[src/rtl/rsg_sequence_arbiter.sv]
// Round-robin arbiter that runs one shared READY/SET/GO phase sequence
// for the granted requester, then pulses done and releases the grant.
module rsg_sequence_arbiter #(
   parameter int N_REQ = 4,
   parameter int CNT_W = 8
) (
   input  logic             clk,
   input  logic             rstN,
   input  logic [N_REQ-1:0] req,
   input  logic             abort,
   input  logic [CNT_W-1:0] ready_cycles,
   input  logic [CNT_W-1:0] set_cycles,
   input  logic [CNT_W-1:0] go_cycles,
   output logic [N_REQ-1:0] grant,
   output logic             get_ready,
   output logic             get_set,
   output logic             get_going,
   output logic             done,
   output logic             busy
);

   localparam int IDX_W = $clog2(N_REQ);

   typedef enum logic [2:0] {
      S_IDLE  = 3'b000,
      S_READY = 3'b001,
      S_SET   = 3'b011,
      S_GO    = 3'b111,
      S_DONE  = 3'b110
   } state_t;

   state_t             r_state;
   state_t             w_next;
   logic [N_REQ-1:0]   r_grant;
   logic [CNT_W-1:0]   r_cnt;
   logic [IDX_W-1:0]   r_ptr;
   logic [IDX_W-1:0]   r_gidx;
   logic [IDX_W-1:0]   w_idx [N_REQ];
   logic [IDX_W-1:0]   w_pick;
   logic [IDX_W-1:0]   w_nxt_ptr;
   logic               w_hit;
   logic               w_term;
   logic               w_exp;

   function automatic logic [CNT_W-1:0] f_dwell(input logic [CNT_W-1:0] c);
      return (c == '0) ? CNT_W'(1) : c;
   endfunction

   // Candidate indices in priority order, starting at the RR pointer
   always_comb begin
      for (int i = 0; i < N_REQ; i++) begin
         w_idx[i] = (int'(r_ptr) + i >= N_REQ) ?
                    IDX_W'(int'(r_ptr) + i - N_REQ) :
                    IDX_W'(int'(r_ptr) + i);
      end
   end

   always_comb begin
      w_hit  = 1'b0;
      w_pick = '0;
      for (int i = 0; i < N_REQ; i++) begin
         if (!w_hit && req[w_idx[i]]) begin
            w_hit  = 1'b1;
            w_pick = w_idx[i];
         end
      end
   end

   assign w_nxt_ptr = (r_gidx == IDX_W'(N_REQ - 1)) ? '0 : r_gidx + 1'b1;
   assign w_term    = abort | ~req[r_gidx];
   assign w_exp     = (r_cnt == CNT_W'(1));

   always_comb begin
      w_next = state_t'(3'bxxx);
      case (r_state)
         S_IDLE:  w_next = w_hit ? S_READY : S_IDLE;
         S_READY: w_next = w_term ? S_IDLE : (w_exp ? S_SET  : S_READY);
         S_SET:   w_next = w_term ? S_IDLE : (w_exp ? S_GO   : S_SET);
         S_GO:    w_next = w_term ? S_IDLE : (w_exp ? S_DONE : S_GO);
         S_DONE:  w_next = S_IDLE;
         default: ;
      endcase
   end

   always_ff @(posedge clk or negedge rstN) begin
      if (!rstN) r_state <= S_IDLE;
      else       r_state <= w_next;
   end

   always_ff @(posedge clk or negedge rstN) begin
      if (!rstN) begin
         r_grant <= '0;
         r_cnt   <= '0;
         r_ptr   <= '0;
         r_gidx  <= '0;
      end else begin
         case (r_state)
            S_IDLE: begin
               if (w_hit) begin
                  r_grant <= {{(N_REQ-1){1'b0}}, 1'b1} << w_pick;
                  r_gidx  <= w_pick;
                  r_cnt   <= f_dwell(ready_cycles);
               end
            end
            S_READY, S_SET, S_GO: begin
               if (w_term) begin
                  r_grant <= '0;
                  r_ptr   <= w_nxt_ptr;
                  r_cnt   <= '0;
               end else if (w_exp) begin
                  // Next phase config is sampled only on entry
                  if (r_state == S_READY)    r_cnt <= f_dwell(set_cycles);
                  else if (r_state == S_SET) r_cnt <= f_dwell(go_cycles);
                  else                       r_cnt <= '0;
               end else begin
                  r_cnt <= r_cnt - CNT_W'(1);
               end
            end
            S_DONE: begin
               r_grant <= '0;
               r_ptr   <= w_nxt_ptr;
            end
            default: begin
               r_grant <= '0;
               r_cnt   <= '0;
            end
         endcase
      end
   end

   assign grant     = r_grant;
   assign get_ready = (r_state == S_READY);
   assign get_set   = (r_state == S_SET);
   assign get_going = (r_state == S_GO);
   assign done      = (r_state == S_DONE);
   assign busy      = (r_state != S_IDLE);

endmodule

[config.mk]
export PLATFORM = asap7
export DESIGN_NAME = rsg_sequence_arbiter
export DESIGN_NICKNAME = d
export VERILOG_FILES = /design/src/rtl/rsg_sequence_arbiter.sv
export SDC_FILE = /design/constraint.sdc
export NUM_CORES = 1
export LEC_CHECK = 0
export ABC_AREA = 1
export ABC_CLOCK_PERIOD_IN_PS = 792
export BUFFER_PORTS_ARGS = -buffer_cell BUFx4_ASAP7_75t_R
export CAP_MARGIN = 20
export CELL_PAD_IN_SITES_DETAIL_PLACEMENT = 1
export CELL_PAD_IN_SITES_GLOBAL_PLACEMENT = 2
export CORE_MARGIN = 0.5
export CORE_UTILIZATION = 39
export CORNER = TC
export DETAILED_ROUTE_END_ITERATION = 12
export PLACE_DENSITY_LB_ADDON = 0.2
export SETUP_SLACK_MARGIN = 15.0
export SYNTH_ARGS = -nofsm -noshare
export SYNTH_HDL_FRONTEND = slang
export SYNTH_SLANG_ARGS = --single-unit
[constraint.sdc]
# times in ps, capacitances in fF
create_clock -name clk -period 792 [get_ports clk]
set_clock_uncertainty 20 [all_clocks]
set_input_delay 39.6 -clock clk [delete_from_list [all_inputs] [get_ports clk]]
set_output_delay 39.6 -clock clk [all_outputs]
set_load 3 [all_outputs]
==> results of run 1 <==
worst max-delay path, cell delays in order, from the launching register on:
cell and delay [ps]:
DFFASRHQNx1 146, INVx6 33, NAND2x1 30, NAND2x2 13, NAND2x2 18, NOR2x2 16, AO21x2 53, AND2x2 36
AOI21x1 12
state kept, by name (all words and copies together) (netlist names):
name,cells
r_cnt,8
r_gidx,2
r_ptr,2
grant,4
r_state,3
Yosys cell counts, drive strengths merged:
cell type  number  area (µm²)
AND3            8       0.700
AO21            4       0.379
OAI22           6       0.875
XOR2            4       0.642
TIEHI           1      0.0437
AOI21          27        3.15
XNOR2           4       0.642
OR3             1      0.0875
DFFASRHQN      19        7.20
NAND2          38        4.02
OR4             1       0.102
NAND3           4       0.642
AND2           20        1.87
BUF             4       0.860
NOR2           25        2.30
AND4            2       0.204
OA211           1       0.117
OA21            2       0.204
OAI21          25        2.92
INV            37        1.78
NOR3            1       0.160
cell type report:
class | instances | share of cell area [%]
clock buffer | 4 | 1.18
tap | 62 | 5.07
sequential | 19 | 20.2
timing repair buffer | 48 | 13.0
inverter | 37 | 4.98
tie | 19 | 2.33
multi-input combinational | 173 | 53.3
logic make-up after synthesis:
| logic type | count (synthesis) | synth area share [%] |
|---|---|---|
| and+or+nand+nor | 100 | 34.9 |
| AOI/OAI and AO/OA | 65 | 26.4 |
| buffers and inverters | 41 | 9.13 |
| DFF | 19 | 24.9 |
| xor gates and xnor gates | 8 | 4.44 |
| other | 1 | 0.151 |
metrics by stage:
| stage | power (mW) | hold slack, ps | setup slack, ps | instances |
|---|---|---|---|---|
| global placement | 0.244 | 30.5 | 398 | 349 |
| global route | 0.275 | 8.61 | 374 | 362 |
| finish | 0.262 | 10.3 | 392 | 362 |
| floorplan | 0.226 | -1.56 | 481 | 252 |
| CTS | 0.265 | 8.85 | 391 | 362 |
| detailed placement | 0.245 | 31.1 | 392 | 349 |
layer usage:
layer	global-route usage, %	vias up	share of wire, %
M7	0	-	0
M6	0	0	0
M5	1.62	0	2.4
M4	2.06	24	6.2
M3	16.4	76	47
M2	21.9	1172	45
M1	-	864	-
power breakdown:
part	leakage (nW)	internal [mW]	switching [mW]
sequential	3.10	0.0406	0.0193
combinational	22.5	0.0768	0.107
clock	0.512	0.00920	0.00991
how the worst min path moves through the flow:
stage                     slack [ps]          to             from
after detailed placement          31  r_state[2]             rstN
after floorplan                   -2    grant[0]             rstN
final                             10    r_cnt[1]  ready_cycles[1]
after global placement            30  r_state[2]             rstN
after CTS                          9    r_cnt[2]  ready_cycles[2]
after global routing               9    r_cnt[1]  ready_cycles[1]
==> metrics.md, run 1 <==
| Metric | Value |
|---|---|
| Clock Sink Count | 19 |
| Count of boundary I/O pins | 40 |
| Max H-tree Level | 1 |
| Final weighted congestion in routability-driven placement | 0.530 |
| Yosys warnings | 1 |
| Count of final max-slew check failures | 0 |
| Total core area | 71.4 µm² |
| Number of distinct standard cells referenced by the synthesized netlist | 29 |
| Count of TritonRoute iterations in the first routing pass | 2 |
| End-of-flow core utilization | 50.0% |
| Max Freq | 2500 MHz |
| M2 Routed Length | 261 µm |
| Critical path endpoint category | flop |
| Leakage power summed over all cells | 26.1 nW |
| FF+latch count, synth | 19 |
| Via density | 5.90 |
| Number of nets with antenna violations after routing | 0 |
| Clock Latency Late Sink | 48 ps |
| FILL cells | 531 |
| Period utilization | 50.5% |
| VDD IR-drop max | 1.44 mV |
| Max transition margin | 39.7% |
| Portion of the post-synthesis area used by sequential elements | 24.9% |
| Via count of the first global-routing pass | 2110 |
| Ant diodes | 0 |
| Path category of the worst min-delay check | in2reg |
| Count of cells along the worst register-to-register path | 8 |
| Number of buffers inserted during clock tree synthesis | 3 |
| Outcome | completed |
| WL M4 | 36 µm |
| Top library cells by usage in the layout, fill and taps aside | BUFx4 (39), INVx1 (32), AOI21x1 (27) |
| Setup violators final | 0 |
| Aggregate global-route resource usage | 8.64% |
| Hold Path Depth | 4 |
| Buffers added on ports | 39 |
| Final cell area excluding filler cells | 35.7 µm² |
| Sequential Area | 7.20 µm² |
| Mean post-synth cell area | 0.123 µm² |
| Most common cell after layout, fill and taps aside | BUFx4 |
| Starting Density | 40.5% |
| Number of standard-cell rows in the floorplan | 31 |
| Setup_tns | 0 ps |
| Area of the multi-input gates | 19.0 µm² |
| Min cycle time layout | 400 ps |
| Routed len/inst | 1.61 µm |
| First-pass GRT wire length | 991 µm |
| Synth Instances | 234 |
| Clock transition at the registers of the reported paths | 38 ps |
| Worst EP arrival | 412 ps |
| TritonCTS clock tree | done |
| Startpoint of the worst-slack reg-to-reg timing path | r_ptr[0] |
| GR Overflow Total | 0 |
| Hold violation total from the final report | 0 |
| Setup bufs post-CTS | 0 |
| Kind of launch point of the worst setup path | flop |
| Largest net degree at the start of global routing | 20 |
| M3 WL | 272 µm |
| Critical Path Source | r_ptr[0] |
| Drt initial violations | 16 |
| Destination of the critical timing path | r_cnt[3] |
| Critical-path maximum fanout | 16 |
| Die Span X | 9.61 µm |
| Die area | 92.3 µm² |
| Final #Nets | 332 |
| Critical path class | reg2reg |
| Power per cell area | 7350 nW/µm² |
| Area of placed instances | 34.6 µm² |
| Measured slew at the worst slew-check pin | 193 ps |
| Total number of vias | 2136 |
| Vertical extent of the die | 9.61 µm |
| Worst reg-to-reg setup slack | 392 ps |
| Required time at the worst-slack endpoint | 804 ps |
| Combined area of all synthesized cells | 28.9 µm² |
| Half-perimeter wire length after detailed placement | 483 µm |
| Clock root buffer master | BUFx2 |
| Number of gates resized after CTS | 0 |
| Number of hold-repair buffers added at the cts stage | 9 |
| Fraction of layout cells with a size suffix above 1 | 34.7% |
| CTS Buffer Depth | 2 |
| Total routed wirelength | 584 µm |
| DRC Markers | 0 |
| Area Growth Syn to Fin | 23.5% |
| Setup repair after global routing missed its margin | false |
| MaxCap Viol Count | 0 |
| Worst reg2reg endpoint | r_cnt[3] |
Note: power is estimated with default switching activity, not from simulation.
==> run 2, diff against run 1 <==
--- a/config.mk
+++ b/config.mk
@@ -6,13 +6,13 @@
 export NUM_CORES = 1
 export LEC_CHECK = 0
 export ABC_AREA = 1
-export ABC_CLOCK_PERIOD_IN_PS = 792
+export ABC_CLOCK_PERIOD_IN_PS = 414
 export BUFFER_PORTS_ARGS = -buffer_cell BUFx4_ASAP7_75t_R
 export CAP_MARGIN = 20
 export CELL_PAD_IN_SITES_DETAIL_PLACEMENT = 1
 export CELL_PAD_IN_SITES_GLOBAL_PLACEMENT = 2
 export CORE_MARGIN = 0.5
-export CORE_UTILIZATION = 39
+export CORE_UTILIZATION = 36
 export CORNER = TC
 export DETAILED_ROUTE_END_ITERATION = 12
 export PLACE_DENSITY_LB_ADDON = 0.2
==> constraint.sdc (replaced) <==
# times in ps, capacitances in fF
create_clock -name clk -period 414 [get_ports clk]
set_clock_uncertainty 20 [all_clocks]
set_input_delay 20.7 -clock clk [delete_from_list [all_inputs] [get_ports clk]]
set_output_delay 20.7 -clock clk [all_outputs]
set_load 3 [all_outputs]
==> metrics.md, run 2 (synthesis gave the netlist of run 1 again) <==
| Metric | Value |
|---|---|
| Total number of vias | 2264 (was 2136) |
| Sequential Area | 7.20 µm² (unchanged) |
| FILL cells | 581 (was 531) |
| Drt initial violations | 7 (was 16) |
| CTS Buffer Depth | 2 (unchanged) |
| Critical-path maximum fanout | 16 (unchanged) |
| Vertical extent of the die | 9.96 µm (was 9.61 µm) |
| Count of TritonRoute iterations in the first routing pass | 2 (unchanged) |
| Total routed wirelength | 600 µm (was 584 µm) |
| Sw Ratio | 50.6% (was 51.8%) |
| Measured slew at the worst slew-check pin | 115 ps (was 193 ps) |
| Max Freq | 2660 MHz (was 2500 MHz) |
| Final cell area excluding filler cells | 37.5 µm² (was 35.7 µm²) |
| M2 Routed Length | 274 µm (was 261 µm) |
| Setup violators final | 0 (unchanged) |
| Max reg flops | 8 (unchanged) |
| Count of final max-slew check failures | 0 (unchanged) |
| Fraction of layout cells with a size suffix above 1 | 39.1% (was 34.7%) |
| M3 WL | 280 µm (was 272 µm) |
| Min cycle time layout | 376 ps (was 400 ps) |
| First-pass GRT wire length | 1.02 mm (was 991 µm) |
| Area Growth Syn to Fin | 29.8% (was 23.5%) |
| TritonCTS clock tree | done (unchanged) |
| Clock transition at the registers of the reported paths | 37 ps (was 38 ps) |
| Ant diodes | 0 (unchanged) |
| Tightest hold margin | 9.58 ps (was 10.3 ps) |
| Total core area | 79.4 µm² (was 71.4 µm²) |
| Aggregate global-route resource usage | 8.01% (was 8.64%) |
| Clock Latency Late Sink | 49 ps (was 48 ps) |
| Count of boundary I/O pins | 40 (unchanged) |
| Net switching power figure | 0.266 mW (was 0.136 mW) |
| Number of gates resized after CTS | 0 (unchanged) |
| Largest Register | r_cnt (unchanged) |
| Clock Sink Count | 19 (unchanged) |
| Period utilization | 90.7% (was 50.5%) |
| Setup bufs post-CTS | 0 (unchanged) |
| Max transition margin | 64.1% (was 39.7%) |
| Number of standard-cell rows in the floorplan | 33 (was 31) |
| Critical path class | reg2reg (unchanged) |
| Final #Nets | 354 (was 332) |
| Path category of the worst min-delay check | in2async (was in2reg) |
| VDD IR-drop max | 2.57 mV (was 1.44 mV) |
| Largest net degree at the start of global routing | 20 (unchanged) |
| Outcome | completed (unchanged) |
| Max H-tree Level | 1 (unchanged) |
| Area of placed instances | 35.1 µm² (was 34.6 µm²) |
| Via count of the first global-routing pass | 2233 (was 2110) |
| WL M4 | 31 µm (was 36 µm) |
| Buffers added on ports | 39 (unchanged) |
| Clk pwr share | 7.0% (was 7.3%) |
| Die area | 99.2 µm² (was 92.3 µm²) |
| Via density | 5.84 (was 5.90) |
| MaxCap Viol Count | 0 (unchanged) |
| DRC Markers | 0 (unchanged) |
| Kind of launch point of the worst setup path | flop (unchanged) |
| Setup_tns | 0 ps (unchanged) |
| Leakage power summed over all cells | 28.0 nW (was 26.1 nW) |
| Required time at the worst-slack endpoint | 429 ps (was 804 ps) |
| Most common cell after layout, fill and taps aside | BUFx4 (unchanged) |
| Power per cell area | 14000 nW/µm² (was 7350 nW/µm²) |
| Setup repair after global routing missed its margin | false (unchanged) |
| Routed len/inst | 1.55 µm (was 1.61 µm) |
| Clock root buffer master | BUFx2 (unchanged) |
| Part of the total power dissipated in combinational logic | 72.0% (was 69.9%) |
| Top library cells by usage in the layout, fill and taps aside | BUFx4 (39), INVx1 (32), BUFx2 (31) (was BUFx4 (39), INVx1 (32), AOI21x1 (27)) |
| P_int | 0.259 mW (was 0.127 mW) |
| Final weighted congestion in routability-driven placement | 0.529 (was 0.530) |
| Die Span X | 9.96 µm (was 9.61 µm) |
| Starting Density | 36.4% (was 40.5%) |
| Critical path endpoint category | flop (unchanged) |
| Hold violation total from the final report | 0 (unchanged) |
| Number of buffers inserted during clock tree synthesis | 3 (unchanged) |
| Area of the multi-input gates | 19.0 µm² (unchanged) |
| Worst EP arrival | 391 ps (was 412 ps) |
| Half-perimeter wire length after detailed placement | 475 µm (was 483 µm) |
| Number of nets with antenna violations after routing | 0 (unchanged) |
| Sequential Power Share | 20.9% (was 22.8%) |
| GR Overflow Total | 0 (unchanged) |
## run 2: cell count changes in the layout (fill, tap and decap cells not counted), sizes merged
cell / before / now
BUF: 52 / 74
## run 2: worst paths after layout
| check | cells after the start | start | slack (ps) | end |
|---|---|---|---|---|
| setup / recovery | 9 | r_ptr[0] | 38 | r_cnt[3] |
| hold / removal | 4 | rstN | 10 | r_state[2] |
| setup reg to reg | 9 | r_ptr[0] | 38 | r_cnt[3] |
| hold reg to reg | 1 | r_ptr[1] | 49 | r_ptr[1] |
| max in group asynchronous | 4 | rstN | 338 | r_cnt[0] |
| min in group clk | 6 | set_cycles[6] | 13 | r_cnt[6] |
## run 2: routing by layer
metal  share of wire (%)  global-route usage, %  vias up
M1                     -                      -      908
M2                    46                   20.4     1251
M3                    47                   14.9       80
M4                   5.2                   1.95       25
M5                   2.3                   1.76        0
M6                     0                      0        0
M7                     0                      0        -
## run 2: through the flow
| stage | util (%) | setup WS (ps) | instances | total power [mW] |
|---|---|---|---|---|
| finish | 47.3 | 38.3 | 388 | 0.525 |
| global route | 47.3 | 26.4 | 388 | 0.550 |
| CTS | 47.3 | 41.2 | 388 | 0.527 |
| detailed placement | 44.2 | 58.6 | 356 | 0.474 |
| global placement | 44.2 | 65.8 | 356 | 0.472 |
| floorplan | - | 103 | 252 | 0.433 |
## run 2: cell type report
type | count | share of cell area, %
multi-input combinational | 173 | 50.7
sequential | 19 | 19.2
tie | 19 | 2.22
timing repair buffer | 70 | 16.9
tap | 66 | 5.13
inverter | 37 | 4.74
clock buffer | 4 | 1.13
## run 2: power groups by stage
stage               Combinational, mW  Clock (mW)  Sequential (mW)
floorplan                       0.331           0            0.103
global placement                0.361           0            0.111
detailed placement              0.362           0            0.112
CTS                             0.380      0.0376            0.110
global route                    0.398      0.0394            0.112
finish                          0.378      0.0370            0.110
## run 2: repair_timing
action | 4_1_cts | 5_1_grt
hold endpoints to repair | 29 | 0
setup endpoints to repair | 0 | 0
hold buffers | 28 | 0
## run 2: worst max-delay path, stage by stage, from the launching register on
cell and delay (ps):
DFFASRHQNx1 111, INVx6 30, NAND2x2 16, AND2x2 25, NAND2x2 16, NOR2x2 16, AO21x2 54, AND2x2 37
AOI21x1 12, BUFx2 19
==> run 3, diff against run 2 <==
--- a/config.mk
+++ b/config.mk
@@ -6,13 +6,13 @@
 export NUM_CORES = 1
 export LEC_CHECK = 0
 export ABC_AREA = 1
-export ABC_CLOCK_PERIOD_IN_PS = 414
+export ABC_CLOCK_PERIOD_IN_PS = 470
 export BUFFER_PORTS_ARGS = -buffer_cell BUFx4_ASAP7_75t_R
 export CAP_MARGIN = 20
 export CELL_PAD_IN_SITES_DETAIL_PLACEMENT = 1
 export CELL_PAD_IN_SITES_GLOBAL_PLACEMENT = 2
 export CORE_MARGIN = 0.5
-export CORE_UTILIZATION = 36
+export CORE_UTILIZATION = 39
 export CORNER = TC
 export DETAILED_ROUTE_END_ITERATION = 12
 export PLACE_DENSITY_LB_ADDON = 0.2
==> constraint.sdc (replaced) <==
# times in ps, capacitances in fF
create_clock -name clk -period 470 [get_ports clk]
set_clock_uncertainty 20 [all_clocks]
set_input_delay 23.5 -clock clk [delete_from_list [all_inputs] [get_ports clk]]
set_output_delay 23.5 -clock clk [all_outputs]
set_load 3 [all_outputs]
==> metrics.md, run 3 (synthesis gave the netlist of run 1 again) <==
| Metric | Value |
|---|---|
| VDD IR-drop max | 2.21 mV (was 2.57 mV) |
| MaxCap Viol Count | 0 (unchanged) |
| P_int | 0.216 mW (was 0.259 mW) |
| Leakage power summed over all cells | 27.4 nW (was 28.0 nW) |
| Max transition margin | 53.5% (was 64.1%) |
| Count of final max-slew check failures | 0 (unchanged) |
| Ordered cell list for the critical path | INVx6 -> NAND2x2 -> NAND2x2 -> NAND2x2 -> NOR2x2 -> AO21x2 -> AND2x2 -> AOI21x1 -> BUFx2 (was INVx6 -> NAND2x2 -> AND2x2 -> NAND2x2 -> NOR2x2 -> AO21x2 -> AND2x2 -> AOI21x1 -> BUFx2) |
| Max Freq | 2560 MHz (was 2660 MHz) |
| Clk pwr share | 5.7% (was 7.0%) |
| Destination of the critical timing path | r_cnt[2] (was r_cnt[3]) |
| Number of cells on the critical path | 9 (unchanged) |
| Clock Latency Late Sink | 50 ps (was 49 ps) |
| Fraction of layout cells with a size suffix above 1 | 38.6% (was 39.1%) |
| TritonCTS clock tree | done (unchanged) |
| Clock transition at the registers of the reported paths | 42 ps (was 37 ps) |
| Kind of cell adding the most delay to the critical path | flip-flops (unchanged) |
| Period utilization | 83.1% (was 90.7%) |
| Drt initial violations | 21 (was 7) |
| Clock Sink Count | 19 (unchanged) |
| Critical Path Most Common Cell | NAND2x2 |
| Sequential Power Share | 21.9% (was 20.9%) |
| DRC Markers | 0 (unchanged) |
| Path category of the worst min-delay check | in2async (unchanged) |
| Kind of launch point of the worst setup path | flop (unchanged) |
| Net switching power figure | 0.234 mW (was 0.266 mW) |
| Count of buffering cells on the critical path with inverters included | 2 (unchanged) |
| Critical path endpoint category | flop (unchanged) |
| Die Span X | 9.61 µm (was 9.96 µm) |
| Total core area | 71.4 µm² (was 79.4 µm²) |
| Final weighted congestion in routability-driven placement | 0.526 (was 0.529) |
| Starting Density | 40.5% (was 36.4%) |
| Max reg flops | 8 (unchanged) |
| GR Overflow Total | 0 (unchanged) |
| Clock root buffer master | BUFx2 (unchanged) |
| Final #Nets | 351 (was 354) |
| Largest Register | r_cnt (unchanged) |
| Count of cells along the worst register-to-register path | 9 (unchanged) |
| Worst EP arrival | 407 ps (was 391 ps) |
| CTS Buffer Depth | 2 (unchanged) |
| Sw Ratio | 52.0% (was 50.6%) |
| Final cell area excluding filler cells | 37.0 µm² (was 37.5 µm²) |
| Vertical extent of the die | 9.61 µm (was 9.96 µm) |
| M3 WL | 280 µm (unchanged) |
| Via density | 5.91 (was 5.84) |
| Hold violation total from the final report | 0 (unchanged) |
| Part of the total power dissipated in combinational logic | 72.4% (was 72.0%) |
| Setup repair after global routing missed its margin | false (unchanged) |
| First-pass GRT wire length | 996 µm (was 1.02 mm) |
| Count of TritonRoute iterations in the first routing pass | 2 (unchanged) |
| Half-perimeter wire length after detailed placement | 476 µm (was 475 µm) |
| Measured slew at the worst slew-check pin | 149 ps (was 115 ps) |
| Setup violators final | 0 (unchanged) |
| Min cycle time layout | 390 ps (was 376 ps) |
| Required time at the worst-slack endpoint | 487 ps (was 429 ps) |
| FILL cells | 547 (was 581) |
| Count of boundary I/O pins | 40 (unchanged) |
| Number of gates resized after CTS | 0 (unchanged) |
| Number of buffers inserted during clock tree synthesis | 3 (unchanged) |
| Worst reg-to-reg setup slack | 80 ps (was 38 ps) |
| Critical-path maximum fanout | 16 (unchanged) |
| Area Growth Syn to Fin | 27.9% (was 29.8%) |
| Ant diodes | 0 (unchanged) |
| Number of standard-cell rows in the floorplan | 31 (was 33) |
| Tightest hold margin | 9.12 ps (was 9.58 ps) |
| Top library cells by usage in the layout, fill and taps aside | BUFx4 (39), INVx1 (32), BUFx2 (30) (was BUFx4 (39), INVx1 (32), BUFx2 (31)) |
| Buffers added on ports | 39 (unchanged) |
| Aggregate global-route resource usage | 8.68% (was 8.01%) |
| Routed len/inst | 1.58 µm (was 1.55 µm) |
| Total routed wirelength | 601 µm (was 600 µm) |
| Die area | 92.3 µm² (was 99.2 µm²) |
| WL M4 | 37 µm (was 31 µm) |
| Setup bufs post-CTS | 0 (unchanged) |
| Largest net degree at the start of global routing | 20 (unchanged) |
| Slowest stage cell on the critical path | DFFASRHQNx1 (unchanged) |
| Setup_tns | 0 ps (unchanged) |
| Total number of vias | 2251 (was 2264) |
| Power per cell area | 12200 nW/µm² (was 14000 nW/µm²) |
| M2 Routed Length | 268 µm (was 274 µm) |
| Outcome | completed (unchanged) |
| Via count of the first global-routing pass | 2226 (was 2233) |
| Max H-tree Level | 1 (unchanged) |
| Worst reg2reg endpoint | r_cnt[2] (was r_cnt[3]) |
| Uppermost signal routing layer after detailed routing | M5 (unchanged) |
| Number of nets with antenna violations after routing | 0 (unchanged) |
| Startpoint of the worst-slack reg-to-reg timing path | r_ptr[0] (unchanged) |
| Most common cell after layout, fill and taps aside | BUFx4 (unchanged) |
| Slowest cell delay on critical path | 128 ps (was 111 ps) |
| Area of placed instances | 34.7 µm² (was 35.1 µm²) |
| Critical Path Source | r_ptr[0] (unchanged) |
| Critical path class | reg2reg (unchanged) |
## run 3: cell count changes in the layout (fill, tap and decap cells not counted)
cell,delta
BUFx10,-1
BUFx3,-1
BUFx2,-1
INVx4,+1
BUFx6f,-1
## run 3: layer usage
layer | vias to the layer above | track usage, %
M7 | - | 0
M6 | 0 | 0
M5 | 0 | 1.76
M4 | 26 | 2.10
M3 | 75 | 16.4
M2 | 1248 | 22.0
M1 | 902 | -
## run 3: area by class of cell
type | instances | area (µm²) | share of cell area (%)
timing repair buffer | 67 | 6.04 | 16.3
tap | 62 | 1.81 | 4.89
clock buffer | 3 | 0.219 | 0.591
tie | 19 | 0.831 | 2.25
multi-input combinational | 173 | 19.0 | 51.4
clock inverter | 1 | 0.0875 | 0.237
sequential | 19 | 7.20 | 19.5
inverter | 37 | 1.78 | 4.81
## run 3: repair_timing
action / in CTS / in global routing
hold buffers: 27 / 0
hold endpoints to repair: 29 / 0
endpoints found under the setup margin: 0 / 0
## run 3: power groups by stage
| stage | sequential (mW) | combinational [mW] | clock (mW) |
|---|---|---|---|
| global placement | 0.0999 | 0.312 | 0 |
| detailed placement | 0.100 | 0.313 | 0 |
| CTS | 0.0988 | 0.328 | 0.0263 |
| global route | 0.101 | 0.342 | 0.0277 |
| floorplan | 0.0904 | 0.291 | 0 |
| finish | 0.0987 | 0.326 | 0.0256 |
## run 3: through the flow
stage / instances / total power, mW / util, % / worst slack, ps
2_1_floorplan: 252 / 0.382 / - / 159
3_3_place_gp: 350 / 0.411 / 48.6 / 101
3_5_place_dp: 350 / 0.413 / 48.6 / 96.0
4_1_cts: 381 / 0.453 / 51.8 / 78.1
5_1_grt: 381 / 0.471 / 51.8 / 65.4
6_report: 381 / 0.450 / 51.8 / 79.6
## run 3: worst min-delay path by stage
stage / slack, ps / cells after the start / from / end
2_1_floorplan: -18 / 0 / rstN / grant[0]
6_report: 9 / 4 / rstN / r_state[2]
3_3_place_gp: 15 / 1 / rstN / r_state[2]
5_1_grt: 12 / 4 / rstN / r_state[2]
4_1_cts: 11 / 4 / rstN / r_state[2]
3_5_place_dp: 15 / 1 / rstN / r_state[2]
## run 3: tightest hold or removal path, delay by kind of cell
family / cells / cell delay, ps
buffers and inverters: 4 / 96
